The PDK used here is ASAP7 with modified .lib files: the timing, capacitance and power values were changed, while the .lef, .gds and wire RC files are unchanged. All results below are for the modified .lib, and differ from what the original PDK gives.

File: src/rtl/timer_pkg.sv
// Shared definitions for the counter_ctrl timer block.
// Holds the FSM state encoding, the default maximum prescaler exponent,
// and a helper that clamps a requested exponent to the legal range.
package timer_pkg;

    localparam int DIV_VAL_MAX = 8;

    typedef enum logic [1:0] {
        IDLE   = 2'd0,
        COUNT  = 2'd1,
        HALTED = 2'd2
    } state_t;

    // Clamp a requested prescaler exponent to the largest supported value.
    function automatic logic [3:0] sat_div_val(input logic [3:0] div_val,
                                               input logic [3:0] max_val);
        logic [3:0] result;
        if (div_val > max_val) begin
            result = max_val;
        end else begin
            result = div_val;
        end
        return result;
    endfunction

endpackage

File: src/rtl/timer_prescaler.sv
// Prescaler for the timer: counts cycles while running and emits a tick every
// 2^div_val cycles (every cycle when disabled or div_val is 0).
// Ports:
//   clk, rst_n : clock, asynchronous active-low reset
//   run        : high in COUNT; the divider advances
//   hold       : high in HALTED; the divider freezes
//   div_en     : prescaler enable
//   div_val    : exponent, clamped to DIV_MAX
//   tick       : combinational count-enable for the main counter
module timer_prescaler
    import timer_pkg::*;
#(
    parameter int DIV_MAX = 8
) (
    input  logic       clk,
    input  logic       rst_n,
    input  logic       run,
    input  logic       hold,
    input  logic       div_en,
    input  logic [3:0] div_val,
    output logic       tick
);

    localparam int CW = (DIV_MAX < 1) ? 1 : DIV_MAX;

    logic [3:0]    div_eff_s;
    logic [CW-1:0] term_s;
    logic          wrap_s;
    logic [CW-1:0] div_cnt_r;

    // Terminal count is a mask of div_eff low ones, i.e. 2^div_eff - 1.
    always_comb begin
        div_eff_s = sat_div_val(div_val, 4'(DIV_MAX));
        term_s    = '0;
        for (int i = 0; i < CW; i++) begin
            term_s[i] = (i < int'(div_eff_s));
        end
        wrap_s = (div_cnt_r == term_s);
    end

    // Divider counter: advance in COUNT, freeze in HALTED, clear otherwise.
    always_ff @(posedge clk or negedge rst_n) begin
        if (!rst_n) begin
            div_cnt_r <= '0;
        end else if (run) begin
            if (wrap_s) begin
                div_cnt_r <= '0;
            end else begin
                div_cnt_r <= div_cnt_r + CW'(1);
            end
        end else if (hold) begin
            div_cnt_r <= div_cnt_r;
        end else begin
            div_cnt_r <= '0;
        end
    end

    // Tick only while running; an undivided clock ticks every cycle.
    always_comb begin
        if (run) begin
            tick = !div_en || (div_eff_s == 4'd0) || wrap_s;
        end else begin
            tick = 1'b0;
        end
    end

endmodule

File: src/rtl/counter_ctrl.sv
// 64-bit timer with prescaler, debug halt, software load/clear and a sticky
// compare-match interrupt.
// Ports:
//   sys_clk, sys_rst_n          : clock, asynchronous active-low reset
//   timer_en, div_en, div_val   : counting enable, prescaler enable/exponent
//   halt_req, dbg_mode          : debug halt request and its qualifier
//   compare_val                 : 64-bit compare value
//   interrupt_en                : gates interrupt_status onto tim_int
//   counter_clear               : clears cnt_val (highest priority)
//   counter_write_sel/_data     : per-half load of cnt_val
//   interrupt_clear             : clears interrupt_status (a new match wins)
//   cnt_val, halt_ack_status, interrupt_status : registered outputs
//   tim_int                     : interrupt line
module counter_ctrl
    import timer_pkg::*;
#(
    parameter int DIV_VAL_MAX = timer_pkg::DIV_VAL_MAX
) (
    input  logic        sys_clk,
    input  logic        sys_rst_n,
    input  logic        timer_en,
    input  logic        div_en,
    input  logic [3:0]  div_val,
    input  logic        halt_req,
    input  logic        dbg_mode,
    input  logic [63:0] compare_val,
    input  logic        interrupt_en,
    input  logic        counter_clear,
    input  logic [1:0]  counter_write_sel,
    input  logic [31:0] counter_write_data,
    input  logic        interrupt_clear,
    output logic [63:0] cnt_val,
    output logic        halt_ack_status,
    output logic        interrupt_status,
    output logic        tim_int
);

    state_t state_r;
    state_t state_next_s;
    logic   halt_cond_s;
    logic   run_s;
    logic   hold_s;
    logic   tick_s;
    logic   match_s;

    assign halt_cond_s = halt_req && dbg_mode;

    // FSM state register.
    always_ff @(posedge sys_clk or negedge sys_rst_n) begin
        if (!sys_rst_n) begin
            state_r <= IDLE;
        end else begin
            state_r <= state_next_s;
        end
    end

    // FSM next-state logic; a qualified halt request overrides everything.
    always_comb begin
        state_next_s = state_r;
        case (state_r)
            IDLE: begin
                if (halt_cond_s) begin
                    state_next_s = HALTED;
                end else if (timer_en) begin
                    state_next_s = COUNT;
                end else begin
                    state_next_s = IDLE;
                end
            end
            COUNT: begin
                if (halt_cond_s) begin
                    state_next_s = HALTED;
                end else if (!timer_en) begin
                    state_next_s = IDLE;
                end else begin
                    state_next_s = COUNT;
                end
            end
            HALTED: begin
                if (halt_cond_s) begin
                    state_next_s = HALTED;
                end else if (timer_en) begin
                    state_next_s = COUNT;
                end else begin
                    state_next_s = IDLE;
                end
            end
            default: begin
                state_next_s = IDLE;
            end
        endcase
    end

    // FSM output decode driving the prescaler.
    always_comb begin
        run_s  = 1'b0;
        hold_s = 1'b0;
        case (state_r)
            COUNT:   run_s  = 1'b1;
            HALTED:  hold_s = 1'b1;
            default: begin
                run_s  = 1'b0;
                hold_s = 1'b0;
            end
        endcase
    end

    // Halt acknowledge registered from the next state so it tracks state_r.
    always_ff @(posedge sys_clk or negedge sys_rst_n) begin
        if (!sys_rst_n) begin
            halt_ack_status <= 1'b0;
        end else begin
            halt_ack_status <= (state_next_s == HALTED);
        end
    end

    timer_prescaler #(
        .DIV_MAX (DIV_VAL_MAX)
    ) u_prescaler (
        .clk     (sys_clk),
        .rst_n   (sys_rst_n),
        .run     (run_s),
        .hold    (hold_s),
        .div_en  (div_en),
        .div_val (div_val),
        .tick    (tick_s)
    );

    // Main counter: clear, then software load (which suppresses the tick), then tick.
    always_ff @(posedge sys_clk or negedge sys_rst_n) begin
        if (!sys_rst_n) begin
            cnt_val <= 64'd0;
        end else if (counter_clear) begin
            cnt_val <= 64'd0;
        end else if (counter_write_sel != 2'b00) begin
            if (counter_write_sel[0]) begin
                cnt_val[31:0] <= counter_write_data;
            end else begin
                cnt_val[31:0] <= cnt_val[31:0];
            end
            if (counter_write_sel[1]) begin
                cnt_val[63:32] <= counter_write_data;
            end else begin
                cnt_val[63:32] <= cnt_val[63:32];
            end
        end else if (tick_s) begin
            cnt_val <= cnt_val + 64'd1;
        end else begin
            cnt_val <= cnt_val;
        end
    end

    assign match_s = (cnt_val == compare_val);

    // Sticky match flag; a match in the same cycle as a clear keeps it set.
    always_ff @(posedge sys_clk or negedge sys_rst_n) begin
        if (!sys_rst_n) begin
            interrupt_status <= 1'b0;
        end else if (match_s) begin
            interrupt_status <= 1'b1;
        end else if (interrupt_clear) begin
            interrupt_status <= 1'b0;
        end else begin
            interrupt_status <= interrupt_status;
        end
    end

    assign tim_int = interrupt_status && interrupt_en;

endmodule

File: config.mk
export PLATFORM = asap7
export DESIGN_NAME = counter_ctrl
export DESIGN_NICKNAME = d
export VERILOG_FILES = /design/src/rtl/timer_pkg.sv /design/src/rtl/timer_prescaler.sv /design/src/rtl/counter_ctrl.sv
export SDC_FILE = /design/constraint.sdc
export NUM_CORES = 1
export LEC_CHECK = 0
export BUFFER_PORTS_ARGS = -buffer_cell BUFx2_ASAP7_75t_R
export CORE_UTILIZATION = 57
export CORNER = TC
export DETAILED_ROUTE_END_ITERATION = 8
export HOLD_SLACK_MARGIN = 15.0
export PLACE_DENSITY_LB_ADDON = 0.2
export SYNTH_ARGS = -nofsm -noshare
export SYNTH_HDL_FRONTEND = slang
export SYNTH_SLANG_ARGS = --single-unit
export TC_NLDM_LIB_FILES = /design/modified/asap7sc7p5t_AO_RVT_TT_nldm_211120.lib /design/modified/asap7sc7p5t_INVBUF_RVT_TT_nldm_220122.lib /design/modified/asap7sc7p5t_OA_RVT_TT_nldm_211120.lib /design/modified/asap7sc7p5t_SIMPLE_RVT_TT_nldm_211120.lib /design/modified/asap7sc7p5t_SEQ_RVT_TT_nldm_220123.lib
File: constraint.sdc
# times in ps, capacitances in fF
create_clock -name sys_clk -period 720 [get_ports sys_clk]
set_input_delay 144 -clock sys_clk [delete_from_list [all_inputs] [get_ports sys_clk]]
set_output_delay 144 -clock sys_clk [all_outputs]
set_load 2 [all_outputs]
File: asap7_excerpts/config.mk
# Excerpt of asap7/config.mk
# A value set with ?= is a default, which the design's own settings replace.
export DONT_USE_CELLS          = *x1p*_ASAP7* *xp*_ASAP7*
export DONT_USE_CELLS          += SDF* ICG*
export PLACE_DENSITY ?= 0.60
export MIN_ROUTING_LAYER       ?= M2
export MIN_CLK_ROUTING_LAYER   ?= M4
export MAX_ROUTING_LAYER       ?= M7
File: asap7_excerpts/tech.lef
# Excerpt of asap7/lef/asap7_tech_1x_201209.lef
LAYER M1
  TYPE ROUTING ;
  DIRECTION VERTICAL ;
  PITCH 0.036 ;
  WIDTH 0.018 ;
END M1
LAYER M2
  TYPE ROUTING ;
  DIRECTION HORIZONTAL ;
  WIDTH 0.018 ;
  PITCH 0.045 0.036 ;
END M2
LAYER M3
  TYPE ROUTING ;
  DIRECTION VERTICAL ;
  PITCH 0.036 ;
  WIDTH 0.018 ;
END M3
LAYER M4
  TYPE ROUTING ;
  DIRECTION HORIZONTAL ;
  PITCH 0.048 ;
  WIDTH 0.024 ;
END M4
LAYER M5
  TYPE ROUTING ;
  DIRECTION VERTICAL ;
  PITCH 0.048 ;
  WIDTH 0.024 ;
END M5
LAYER M6
  TYPE ROUTING ;
  DIRECTION HORIZONTAL ;
  PITCH 0.064 ;
  WIDTH 0.032 ;
END M6
LAYER M7
  TYPE ROUTING ;
  DIRECTION VERTICAL ;
  PITCH 0.064 ;
  WIDTH 0.032 ;
  TYPE ROUTING ;
  DIRECTION VERTICAL ;
END M7
# Excerpt of asap7/lef/asap7sc7p5t_28_R_1x_220121a.lef
SITE asap7sc7p5t
  CLASS CORE ;
  SIZE 0.054 BY 0.270 ;
END asap7sc7p5t
File: asap7_excerpts/setRC.tcl
# Excerpt of asap7/setRC.tcl
# Resistance in kohm and capacitance in fF, per um of wire. Final timing uses extracted values instead.
set_layer_rc -layer M2 -resistance 4.62311E-02 -capacitance 1.84542E-01
set_layer_rc -layer M3 -resistance 3.63251E-02 -capacitance 1.53955E-01
set_layer_rc -layer M4 -resistance 2.03083E-02 -capacitance 1.89434E-01
set_layer_rc -layer M5 -resistance 1.93005E-02 -capacitance 1.71593E-01
set_layer_rc -layer M6 -resistance 1.18619E-02 -capacitance 1.76146E-01
set_layer_rc -layer M7 -resistance 1.25311E-02 -capacitance 1.47030E-01
set_wire_rc -signal -resistance 3.23151E-02 -capacitance 1.73323E-01
set_wire_rc -clock -resistance 5.13971E-02 -capacitance 1.44549E-01
File: asap7_excerpts/modified/cells.lib
/* modified .lib: these are not the original PDK's values */
/* Excerpt of the modified library that the flow read. It holds, for a selection of cell families,
   the type with the most instances after synthesis. It also covers part of the worst setup path
   after synthesis. Delay tables are given for some arcs of that path, cut to the rows and columns
   near its slews and loads. Of an arc's conditions, only those that set its delay on the path are
   kept. Further tables are examples, with their first few index points only. Units and nominal
   conditions, the same in each file, are given once. Everything else is left out. */
/* /design/modified/asap7sc7p5t_AO_RVT_TT_nldm_211120.lib (modified) */
library (asap7sc7p5t_AO_RVT_TT_nldm_211120) {
  delay_model : table_lookup;
  capacitive_load_unit (1,ff);
  leakage_power_unit : "1pW";
  time_unit : "1ps";
  voltage_unit : "1V";
  input_threshold_pct_fall : 50;
  input_threshold_pct_rise : 50;
  nom_voltage : 0.7;
  output_threshold_pct_fall : 50;
  output_threshold_pct_rise : 50;
  slew_lower_threshold_pct_fall : 10;
  slew_lower_threshold_pct_rise : 10;
  slew_upper_threshold_pct_fall : 90;
  slew_upper_threshold_pct_rise : 90;
  lu_table_template (delay_template_7x7_x1) {
    variable_1 : input_net_transition;
    variable_2 : total_output_net_capacitance;
  }
  cell (AO21x1_ASAP7_75t_R) {
    area : 0.08748;
    leakage_power () {
      value : 94.6397;
    }
    pin (Y) {
      direction : output;
      function : "(A1 * A2) + (B)";
      max_capacitance : 46.08;
      timing () {
        related_pin : "A1";
        timing_sense : positive_unate;
        timing_type : combinational;
        cell_rise (delay_template_7x7_x1) {
          index_1 ("5, 10");
          index_2 ("0.72, 1.44, 2.88");
          values ( \
            "23.055, 27.5802, 35.8028", \
            "24.587, 29.1099, 37.325" \
          );
        }
      }
    }
    pin (A1) {
      direction : input;
      capacitance : 0.772875;
    }
    pin (A2) {
      direction : input;
      capacitance : 0.792328;
    }
    pin (B) {
      direction : input;
      capacitance : 0.793324;
    }
  }
}
/* /design/modified/asap7sc7p5t_INVBUF_RVT_TT_nldm_220122.lib (modified) */
library (asap7sc7p5t_INVBUF_RVT_TT_nldm_211120) {
  lu_table_template (delay_template_7x7_x1) {
    variable_1 : input_net_transition;
    variable_2 : total_output_net_capacitance;
  }
  cell (BUFx2_ASAP7_75t_R) {
    area : 0.0729;
    leakage_power () {
      value : 88.6769;
    }
    pin (Y) {
      direction : output;
      function : "A";
      max_capacitance : 92.16;
    }
    pin (A) {
      direction : input;
      capacitance : 0.726619;
    }
  }
  cell (BUFx6f_ASAP7_75t_R) {
    area : 0.1458;
    pin (Y) {
      direction : output;
      function : "A";
      max_capacitance : 184.32;
      timing () {
        related_pin : "A";
        timing_sense : positive_unate;
        timing_type : combinational;
        cell_fall (delay_template_7x7_x1) {
          index_1 ("5, 10, 20, 40");
          index_2 ("2.88, 5.76, 11.52");
          values ( \
            "25.845, 29.51, 35.6385", \
            "28.8279, 32.496, 38.6369", \
            "34.6545, 38.2706, 44.4121", \
            "44.4561, 48.2517, 54.6066" \
          );
        }
      }
    }
    pin (A) {
      direction : input;
      capacitance : 1.6359;
    }
  }
  cell (INVx1_ASAP7_75t_R) {
    area : 0.04374;
    leakage_power () {
      value : 46.5545;
    }
    pin (Y) {
      direction : output;
      function : "!A";
      max_capacitance : 46.08;
      timing () {
        related_pin : "A";
        timing_sense : negative_unate;
        timing_type : combinational;
        cell_rise (delay_template_7x7_x1) {
          index_1 ("5, 10");
          index_2 ("0.72, 1.44, 2.88");
          values ( \
            "11.5349, 16.4349, 26.0111", \
            "14.5279, 19.3986, 28.9125" \
          );
        }
      }
    }
    pin (A) {
      direction : input;
      capacitance : 0.756312;
    }
  }
}
/* /design/modified/asap7sc7p5t_OA_RVT_TT_nldm_211120.lib (modified) */
library (asap7sc7p5t_OA_RVT_TT_nldm_211120) {
  lu_table_template (delay_template_7x7_x1) {
    variable_1 : input_net_transition;
    variable_2 : total_output_net_capacitance;
  }
  power_lut_template (power_template_7x7_x1) {
    variable_1 : input_transition_time;
    variable_2 : total_output_net_capacitance;
  }
  cell (OA21x2_ASAP7_75t_R) {
    area : 0.10206;
    leakage_power () {
      value : 110.25;
    }
    pin (Y) {
      direction : output;
      function : "(A1 * B) + (A2 * B)";
      max_capacitance : 92.16;
      internal_power () {
        related_pin : "B";
        when : "(!A1 * A2)";
        rise_power (power_template_7x7_x1) {
          index_1 ("5, 10, 20");
          index_2 ("1.44, 2.88");
          values ( \
            "0.272895, 0.286082", \
            "0.267077, 0.279867", \
            "0.260502, 0.266424" \
          );
        }
      }
    }
    pin (A1) {
      direction : input;
      capacitance : 0.504762;
    }
    pin (A2) {
      direction : input;
      capacitance : 0.532251;
    }
    pin (B) {
      direction : input;
      capacitance : 0.521115;
    }
  }
  cell (OA31x2_ASAP7_75t_R) {
    area : 0.2187;
    pin (Y) {
      direction : output;
      function : "(A1 * B1) + (A2 * B1) + (A3 * B1)";
      max_capacitance : 92.16;
      timing () {
        related_pin : "A3";
        timing_sense : positive_unate;
        timing_type : combinational;
        cell_fall (delay_template_7x7_x1) {
          index_1 ("10, 20, 40");
          index_2 ("1.44, 2.88");
          values ( \
            "25.9224, 29.6124", \
            "28.8815, 32.5543", \
            "34.2295, 38.0101" \
          );
        }
      }
    }
    pin (A1) {
      direction : input;
      capacitance : 0.802398;
    }
    pin (A2) {
      direction : input;
      capacitance : 0.806548;
    }
    pin (A3) {
      direction : input;
      capacitance : 0.967912;
    }
    pin (B1) {
      direction : input;
      capacitance : 0.456638;
    }
  }
}
/* /design/modified/asap7sc7p5t_SIMPLE_RVT_TT_nldm_211120.lib (modified) */
library (asap7sc7p5t_SIMPLE_RVT_TT_nldm_211120) {
  lu_table_template (delay_template_7x7_x1) {
    variable_1 : input_net_transition;
    variable_2 : total_output_net_capacitance;
  }
  power_lut_template (power_template_7x7_x1) {
    variable_1 : input_transition_time;
    variable_2 : total_output_net_capacitance;
  }
  cell (AND2x2_ASAP7_75t_R) {
    area : 0.08748;
    leakage_power () {
      value : 151.284;
    }
    pin (Y) {
      direction : output;
      function : "(A * B)";
      max_capacitance : 92.16;
      timing () {
        related_pin : "A";
        timing_sense : positive_unate;
        timing_type : combinational;
        cell_rise (delay_template_7x7_x1) {
          index_1 ("5, 10, 20");
          index_2 ("1.44, 2.88, 5.76");
          values ( \
            "21.1913, 25.099, 31.8882", \
            "22.5123, 26.4082, 33.2235", \
            "25.0299, 28.9191, 35.717" \
          );
        }
      }
    }
    pin (A) {
      direction : input;
      capacitance : 0.65249;
    }
    pin (B) {
      direction : input;
      capacitance : 0.710535;
    }
  }
  cell (NAND2x1_ASAP7_75t_R) {
    area : 0.08748;
    leakage_power () {
      value : 105.833;
    }
    pin (Y) {
      direction : output;
      function : "(!A) + (!B)";
      max_capacitance : 46.08;
      timing () {
        related_pin : "A";
        timing_sense : negative_unate;
        timing_type : combinational;
        cell_rise (delay_template_7x7_x1) {
          index_1 ("5, 10");
          index_2 ("0.72, 1.44, 2.88");
          values ( \
            "17.4335, 22.4134, 32.1263", \
            "20.3154, 25.4587, 35.1392" \
          );
        }
      }
    }
    pin (A) {
      direction : input;
      capacitance : 1.30704;
    }
    pin (B) {
      direction : input;
      capacitance : 1.30724;
    }
  }
  cell (NOR2x1_ASAP7_75t_R) {
    area : 0.08748;
    leakage_power () {
      value : 54.1614;
    }
    pin (Y) {
      direction : output;
      function : "(!A * !B)";
      max_capacitance : 46.08;
      timing () {
        related_pin : "A";
        timing_sense : negative_unate;
        timing_type : combinational;
        cell_rise (delay_template_7x7_x1) {
          index_1 ("5, 10, 20");
          index_2 ("0.72, 1.44, 2.88");
          values ( \
            "9.78094, 12.7377, 18.5626", \
            "11.3655, 14.3456, 20.2008", \
            "13.8814, 17.1975, 23.0841" \
          );
        }
      }
    }
    pin (A) {
      direction : input;
      capacitance : 1.13154;
    }
    pin (B) {
      direction : input;
      capacitance : 1.14941;
    }
  }
  cell (OR3x1_ASAP7_75t_R) {
    area : 0.08748;
    leakage_power () {
      value : 84.9564;
    }
    pin (Y) {
      direction : output;
      function : "(A) + (B) + (C)";
      max_capacitance : 46.08;
    }
    pin (A) {
      direction : input;
      capacitance : 0.763047;
    }
    pin (B) {
      direction : input;
      capacitance : 0.71345;
    }
    pin (C) {
      direction : input;
      capacitance : 0.713819;
    }
  }
  cell (OR3x2_ASAP7_75t_R) {
    area : 0.10206;
    pin (Y) {
      direction : output;
      function : "(A) + (B) + (C)";
      max_capacitance : 92.16;
      timing () {
        related_pin : "B";
        timing_sense : positive_unate;
        timing_type : combinational;
        cell_fall (delay_template_7x7_x1) {
          index_1 ("20, 40, 80");
          index_2 ("2.88, 5.76");
          values ( \
            "50.3342, 58.2916", \
            "56.1522, 64.098", \
            "66.1042, 74.2924" \
          );
        }
      }
    }
    pin (A) {
      direction : input;
      capacitance : 0.762983;
    }
    pin (B) {
      direction : input;
      capacitance : 0.710934;
    }
    pin (C) {
      direction : input;
      capacitance : 0.748806;
    }
  }
  cell (OR4x2_ASAP7_75t_R) {
    area : 0.11664;
    pin (Y) {
      direction : output;
      function : "(A) + (B) + (C) + (D)";
      max_capacitance : 92.16;
      timing () {
        related_pin : "D";
        timing_sense : positive_unate;
        timing_type : combinational;
        cell_fall (delay_template_7x7_x1) {
          index_1 ("20, 40, 80");
          index_2 ("2.88, 5.76");
          values ( \
            "63.658, 72.5665", \
            "67.7076, 76.5865", \
            "74.5246, 83.555" \
          );
        }
      }
    }
    pin (A) {
      direction : input;
      capacitance : 0.766585;
    }
    pin (B) {
      direction : input;
      capacitance : 0.711534;
    }
    pin (C) {
      direction : input;
      capacitance : 0.707338;
    }
    pin (D) {
      direction : input;
      capacitance : 0.729802;
    }
  }
  cell (TIEHIx1_ASAP7_75t_R) {
    area : 0.04374;
    leakage_power () {
      value : 0.719003;
    }
    pin (H) {
      direction : output;
      function : "1";
    }
  }
  cell (XNOR2x1_ASAP7_75t_R) {
    area : 0.17496;
    pin (Y) {
      direction : output;
      function : "(A * B) + (!A * !B)";
      max_capacitance : 46.08;
      timing () {
        related_pin : "B";
        timing_sense : positive_unate;
        timing_type : combinational;
        when : "A";
        cell_fall (delay_template_7x7_x1) {
          index_1 ("20, 40");
          index_2 ("0.72, 1.44");
          values ( \
            "33.3631, 36.9273", \
            "41.8888, 45.5187" \
          );
        }
      }
    }
    pin (A) {
      direction : input;
      capacitance : 1.58034;
    }
    pin (B) {
      direction : input;
      capacitance : 1.577;
    }
  }
  cell (XNOR2x2_ASAP7_75t_R) {
    area : 0.16038;
    leakage_power () {
      value : 250.729;
    }
    pin (Y) {
      direction : output;
      function : "(A * B) + (!A * !B)";
      max_capacitance : 92.16;
      internal_power () {
        related_pin : "B";
        when : "!A";
        rise_power (power_template_7x7_x1) {
          index_1 ("5, 10");
          index_2 ("1.44, 2.88, 5.76");
          values ( \
            "0.543557, 0.552257, 0.560806", \
            "0.539163, 0.547502, 0.555738" \
          );
        }
      }
    }
    pin (A) {
      direction : input;
      capacitance : 1.01156;
    }
    pin (B) {
      direction : input;
      capacitance : 0.977962;
    }
  }
}
/* /design/modified/asap7sc7p5t_SEQ_RVT_TT_nldm_220123.lib (modified) */
library (asap7sc7p5t_SEQ_RVT_TT_nldm_220123) {
  lu_table_template (delay_template_7x7) {
    variable_1 : input_net_transition;
    variable_2 : total_output_net_capacitance;
  }
  power_lut_template (passive_power_template_7x1) {
    variable_1 : input_transition_time;
  }
  cell (DFFASRHQNx1_ASAP7_75t_R) {
    area : 0.37908;
    leakage_power () {
      value : 227.958;
    }
    pin (QN) {
      direction : output;
      function : "IQN";
      max_capacitance : 46.08;
      timing () {
        related_pin : "CLK";
        timing_sense : non_unate;
        timing_type : rising_edge;
        cell_rise (delay_template_7x7) {
          index_1 ("5, 10");
          index_2 ("0.72, 1.44");
          values ( \
            "66.6718, 73.4144", \
            "68.9139, 75.6543" \
          );
        }
      }
    }
    pin (CLK) {
      direction : input;
      capacitance : 0.555479;
      internal_power () {
        when : "(!D * !RESETN * !SETN * !QN)";
        rise_power (passive_power_template_7x1) {
          index_1 ("5, 10");
          values ( \
            "0.242983, 0.240338" \
          );
        }
      }
    }
    pin (D) {
      direction : input;
      capacitance : 0.674015;
    }
    pin (RESETN) {
      direction : input;
      capacitance : 0.887748;
    }
    pin (SETN) {
      direction : input;
      capacitance : 1.29534;
    }
    ff (IQN,IQNN) {
      clear : "!SETN";
      clocked_on : "CLK";
      next_state : "!D";
      preset : "!RESETN";
    }
  }
}
Results with the modified .lib:
-- Cells and area after synthesis, for the excerpt's cell types
- cells by type (cell type ; number ; total area (um^2)):
    INVx1 ; 95 ; 4.155
    DFFASRHQNx1 ; 75 ; 28.431
    OA21x2 ; 68 ; 6.940
    XNOR2x2 ; 59 ; 9.462
    OR3x1 ; 59 ; 5.161
    BUFx2 ; 38 ; 2.770
    AO21x1 ; 33 ; 2.887
    AND2x2 ; 29 ; 2.537
    NOR2x1 ; 27 ; 2.362
    NAND2x1 ; 22 ; 1.925
    OA31x2 ; 8 ; 1.750
    BUFx6f ; 5 ; 0.729
    OR3x2 ; 2 ; 0.204
    XNOR2x1 ; 1 ; 0.175
    OR4x2 ; 1 ; 0.117
    TIEHIx1 ; 1 ; 0.044
    other types (24) ; 268 ; 33.301
    total ; 791 ; 102.949

-- Cell delays on the worst setup path before layout
No wires, ideal clock.
- path type: input -> register
- arrival at the input port: 144.0 ps
- arc by arc (cell type ; arc ; edges ; input transition (ps) ; fanout ; load (fF) ; arc delay (ps) ; arrival at the output (ps)):
    BUFx6f ; A -> Y ; fall -> fall ; 0.0 ; 9 ; 6.91 ; 27.7 ; 171.7
    OR4x2 ; D -> Y ; fall -> fall ; 20.4 ; 4 ; 3.90 ; 66.9 ; 238.7
    XNOR2x1 ; B -> Y ; fall -> fall ; 31.5 ; 1 ; 0.65 ; 37.9 ; 276.6
    OR5x1 ; E -> Y ; fall -> fall ; 25.2 ; 3 ; 2.90 ; 73.4 ; 349.9
    OA31x2 ; A3 -> Y ; fall -> fall ; 38.1 ; 1 ; 1.64 ; 34.2 ; 384.2
    BUFx6f ; A -> Y ; fall -> fall ; 14.6 ; 8 ; 6.96 ; 36.4 ; 420.6
    OR3x2 ; B -> Y ; fall -> fall ; 20.6 ; 4 ; 4.31 ; 54.5 ; 475.1
    BUFx6f ; A -> Y ; fall -> fall ; 29.7 ; 10 ; 8.99 ; 46.6 ; 521.7
    OAI22x1 ; B1 -> Y ; fall -> rise ; 25.1 ; 1 ; 0.67 ; 17.6 ; 539.2
- arrival time: 539.2 ps
- required time: 687.4 ps
- setup slack: 148.1 ps

Results with the modified .lib:
==> results.md <==
- Status: completed
- Hold Vio Cnt, Final: 0
- MaxCap Viol Count: 0
- Setup bufs post-CTS: 0
- TritonCTS Buffers: 9
- P&R area growth vs syn: 17.3%
- Setup crit end kind: register
- Tot GR Track Use: 15.0%
- Share of layout cells above drive strength 1: 39.9%
- Hold crit path type: in2reg
- Layout Skew: 9.20 ps
- Final hold slack: 31.9 ps
- RSZ-0062 raised after global routing: no
- Register area: 28.4 um2
- TritonCTS clock tree: built
- Vias/cell: 8.27
- TNS Setup: 0 ps
- Crit share post-route: 84.4%
- Netlist cell types: 40
- Post-route minimum period: 608 ps
- Hold Buf Count CTS: 0
- Die footprint: 238 um2
- CP Launch Type: register
- F_max: 1640 MHz
- Synthesized-area fraction occupied by xor and xnor cells: 9.36%
- First-pass GRT wire length: 4.49 mm
- Simple-Gate Fraction of Synth Area: 23.4%
- Static leakage: 64.4 nW
- Crit Path Class: reg2reg
- CTS H-tree lvls: 3
- Synth Area per Inst: 0.130 um2
- Number of diodes: 0
- Core area: 177 um2
- Worst VDD drop: 1190 uV
- Clock Latency Late Sink: 121 ps
- Yosys warning count: 1
- Post-DRT Antenna Nets: 0
- Max_slew headroom: 19.1%
- Adder-cell area share of the yosys netlist: 0%
- Synthesized instance count: 791
- Post-DP HPWL: 2.38 mm
- Total grt overflow: 0
- Pin count of the biggest net entering global routing: 39
- Post_cts resized: 0
- Worst-Margin Slew: 259 ps
- Seq/Total Area, Yosys: 27.6%
- Vias in the first global route: 8085
- Power Total: 378 uW
- PwrDens: 3130 nW/um2
- Drt pass-1 iters: 4
- Post-route setup slack: 112 ps
- Die Wd: 15.4 um
- PortBufs: 177
- Layout fillers: 1020
- Crit path max fanout: 17
- I/O pin cnt: 178
- DRC: 0
- Die Y: 15.4 um
- Area of the multi-input gates: 66.2 um2
- Largest family of logic cells by synthesized area: compound AO/OA/AOI/OAI gates
- Final setup fails: 0
- Register bit total from synthesis: 75
- Syn Std Cell Area: 103 um2
- Initial detailed-routing violation count: 272
- Compound-cell area share of the yosys netlist: 31.6%
- Worst Path Required: 814 ps
- Gp weighted congestion: 0.624
- Root Driver: BUFx4
- Data arrival time of the worst path: 702 ps
- Row count: 49
- Routed WL: 3.04 mm
- Max-slew violations: 0
- CTS sink cnt: 75
- Max Root-Sink Buffers: 2
- Clock transition at the registers of the reported paths: 40 ps
- Initial Util: 58.1%
- Post-layout nets: 1127
- Most used flip-flop cell after synthesis: DFFASRHQNx1
- Pre-CTS setup slack: 94.7 ps
- Wire length per cell: 2.72 um
- Synth async-reset ratio: 100%
- Via count: 9241
## cells by family after synthesis
| logic type | Yosys count |
|---|---|
| AND/OR/NAND/NOR | 253 |
| buffers and inverters | 143 |
| flip-flops | 75 |
| other | 1 |
| AO/OA/AOI/OAI | 259 |
| XOR/XNOR | 60 |
## cell usage in the layout (no fill, tap or decap), types with 5 or more instances in the layout
master	synthesis	routed
AND2x2	29	29
AND3x1	11	11
AO21x1	33	33
AO221x1	6	6
AO22x1	24	24
AO31x2	5	5
AO32x1	25	25
AOI211x1	23	23
AOI21x1	11	11
AOI22x1	10	10
BUFx2	38	178
BUFx3	3	6
BUFx4	0	10
DFFASRHQNx1	75	75
INVx1	95	94
NAND2x1	22	22
NOR2x1	27	27
NOR3x1	7	7
OA21x2	68	68
OA31x2	8	8
OAI21x1	19	19
OAI22x1	20	20
OR2x2	25	25
OR3x1	59	59
OR4x1	46	46
OR5x1	16	16
TIEHIx1	1	75
XNOR2x2	59	59
## layout make-up
| type | instances | area share (%) |
|---|---|---|
| Multi-Input combinational cell | 572 | 54.8 |
| Timing Repair Buffer | 187 | 11.6 |
| Clock buffer | 14 | 1.34 |
| Clock inverter | 1 | 0.0604 |
| Tap cell | 98 | 2.37 |
| Inverter | 96 | 3.50 |
| Tie cell | 75 | 2.72 |
| Sequential cell | 75 | 23.5 |
## where the power goes
group          total, mW  internal (mW)  switching (mW)
logic              0.159         0.0863          0.0730
clock network      0.109         0.0585          0.0503
registers          0.110         0.0859          0.0237
## flip-flops by register name (all words and copies together) (netlist names)
name	flops
cnt_val	64
halt_ack_status	1
interrupt_status	1
u_prescaler.div_cnt_r	8
state_r	1
## per-stage QoR
stage | cells | instance area, um2 | utilization, %
finish | 1118 | 121 | 68.2
floorplan | 865 | 106 | -
detailed placement | 1103 | 119 | 67.2
CTS | 1118 | 121 | 68.2
global placement | 1103 | 119 | 67.2
global route | 1118 | 121 | 68.2
## cells in the mapped netlist (5+ instances only)
master       count  share of area, %
NOR2x1          27               2.3
OAI21x1         19               2.2
AO31x2           5               1.1
AO32x1          25               2.8
BUFx6f           5              0.71
OR2x2           25               2.1
AO22x1          24               3.1
AO221x1          6              0.85
NAND2x1         22               1.9
AND3x1          11              0.93
AO21x1          33               2.8
AOI22x1         10               1.4
OR5x1           16               1.8
OA21x2          68               6.7
DFFASRHQNx1     75                28
OA31x2           8               1.7
OR3x1           59               5.0
NOR3x1           7               1.1
XNOR2x2         59               9.2
AOI21x1         11               1.2
AND2x2          29               2.5
AOI211x1        23               3.9
INVx1           95               4.0
BUFx2           38               2.7
OAI22x1         20               2.8
OR4x1           46               4.6
## final timing paths
| check | startpoint | endpoint | slack (ps) | depth (start not counted) |
|---|---|---|---|---|
| max in group asynchronous | sys_rst_n | cnt_val[62] | 503 | 2 |
| min | interrupt_clear | interrupt_status | 32 | 2 |
| min in group asynchronous | sys_rst_n | cnt_val[14] | 53 | 1 |
| max reg2reg | cnt_val[0] | cnt_val[55] | 112 | 6 |
| max | cnt_val[0] | cnt_val[55] | 112 | 6 |
| min reg2reg | interrupt_status | interrupt_status | 71 | 1 |
## critical path, stage by stage (launching register included)
cell and delay (ps):
DFFASRHQNx1 124, OR5x1 110, OR3x1 120, OR3x1 93, OR4x1 63, AO221x1 48
OAI22x1 18
## per-layer routing
metal | wire length (um) | vias to the layer above | GRT usage (%)
M7 | 0 | - | 0
M3 | 1450 | 921 | 29.8
M1 | - | 3263 | -
M2 | 987 | 4961 | 34.4
M4 | 507 | 94 | 5.14
M6 | 0 | 0 | 0
M5 | 96 | 2 | 4.00
No activity file was read; power rests on OpenSTA's default activity.
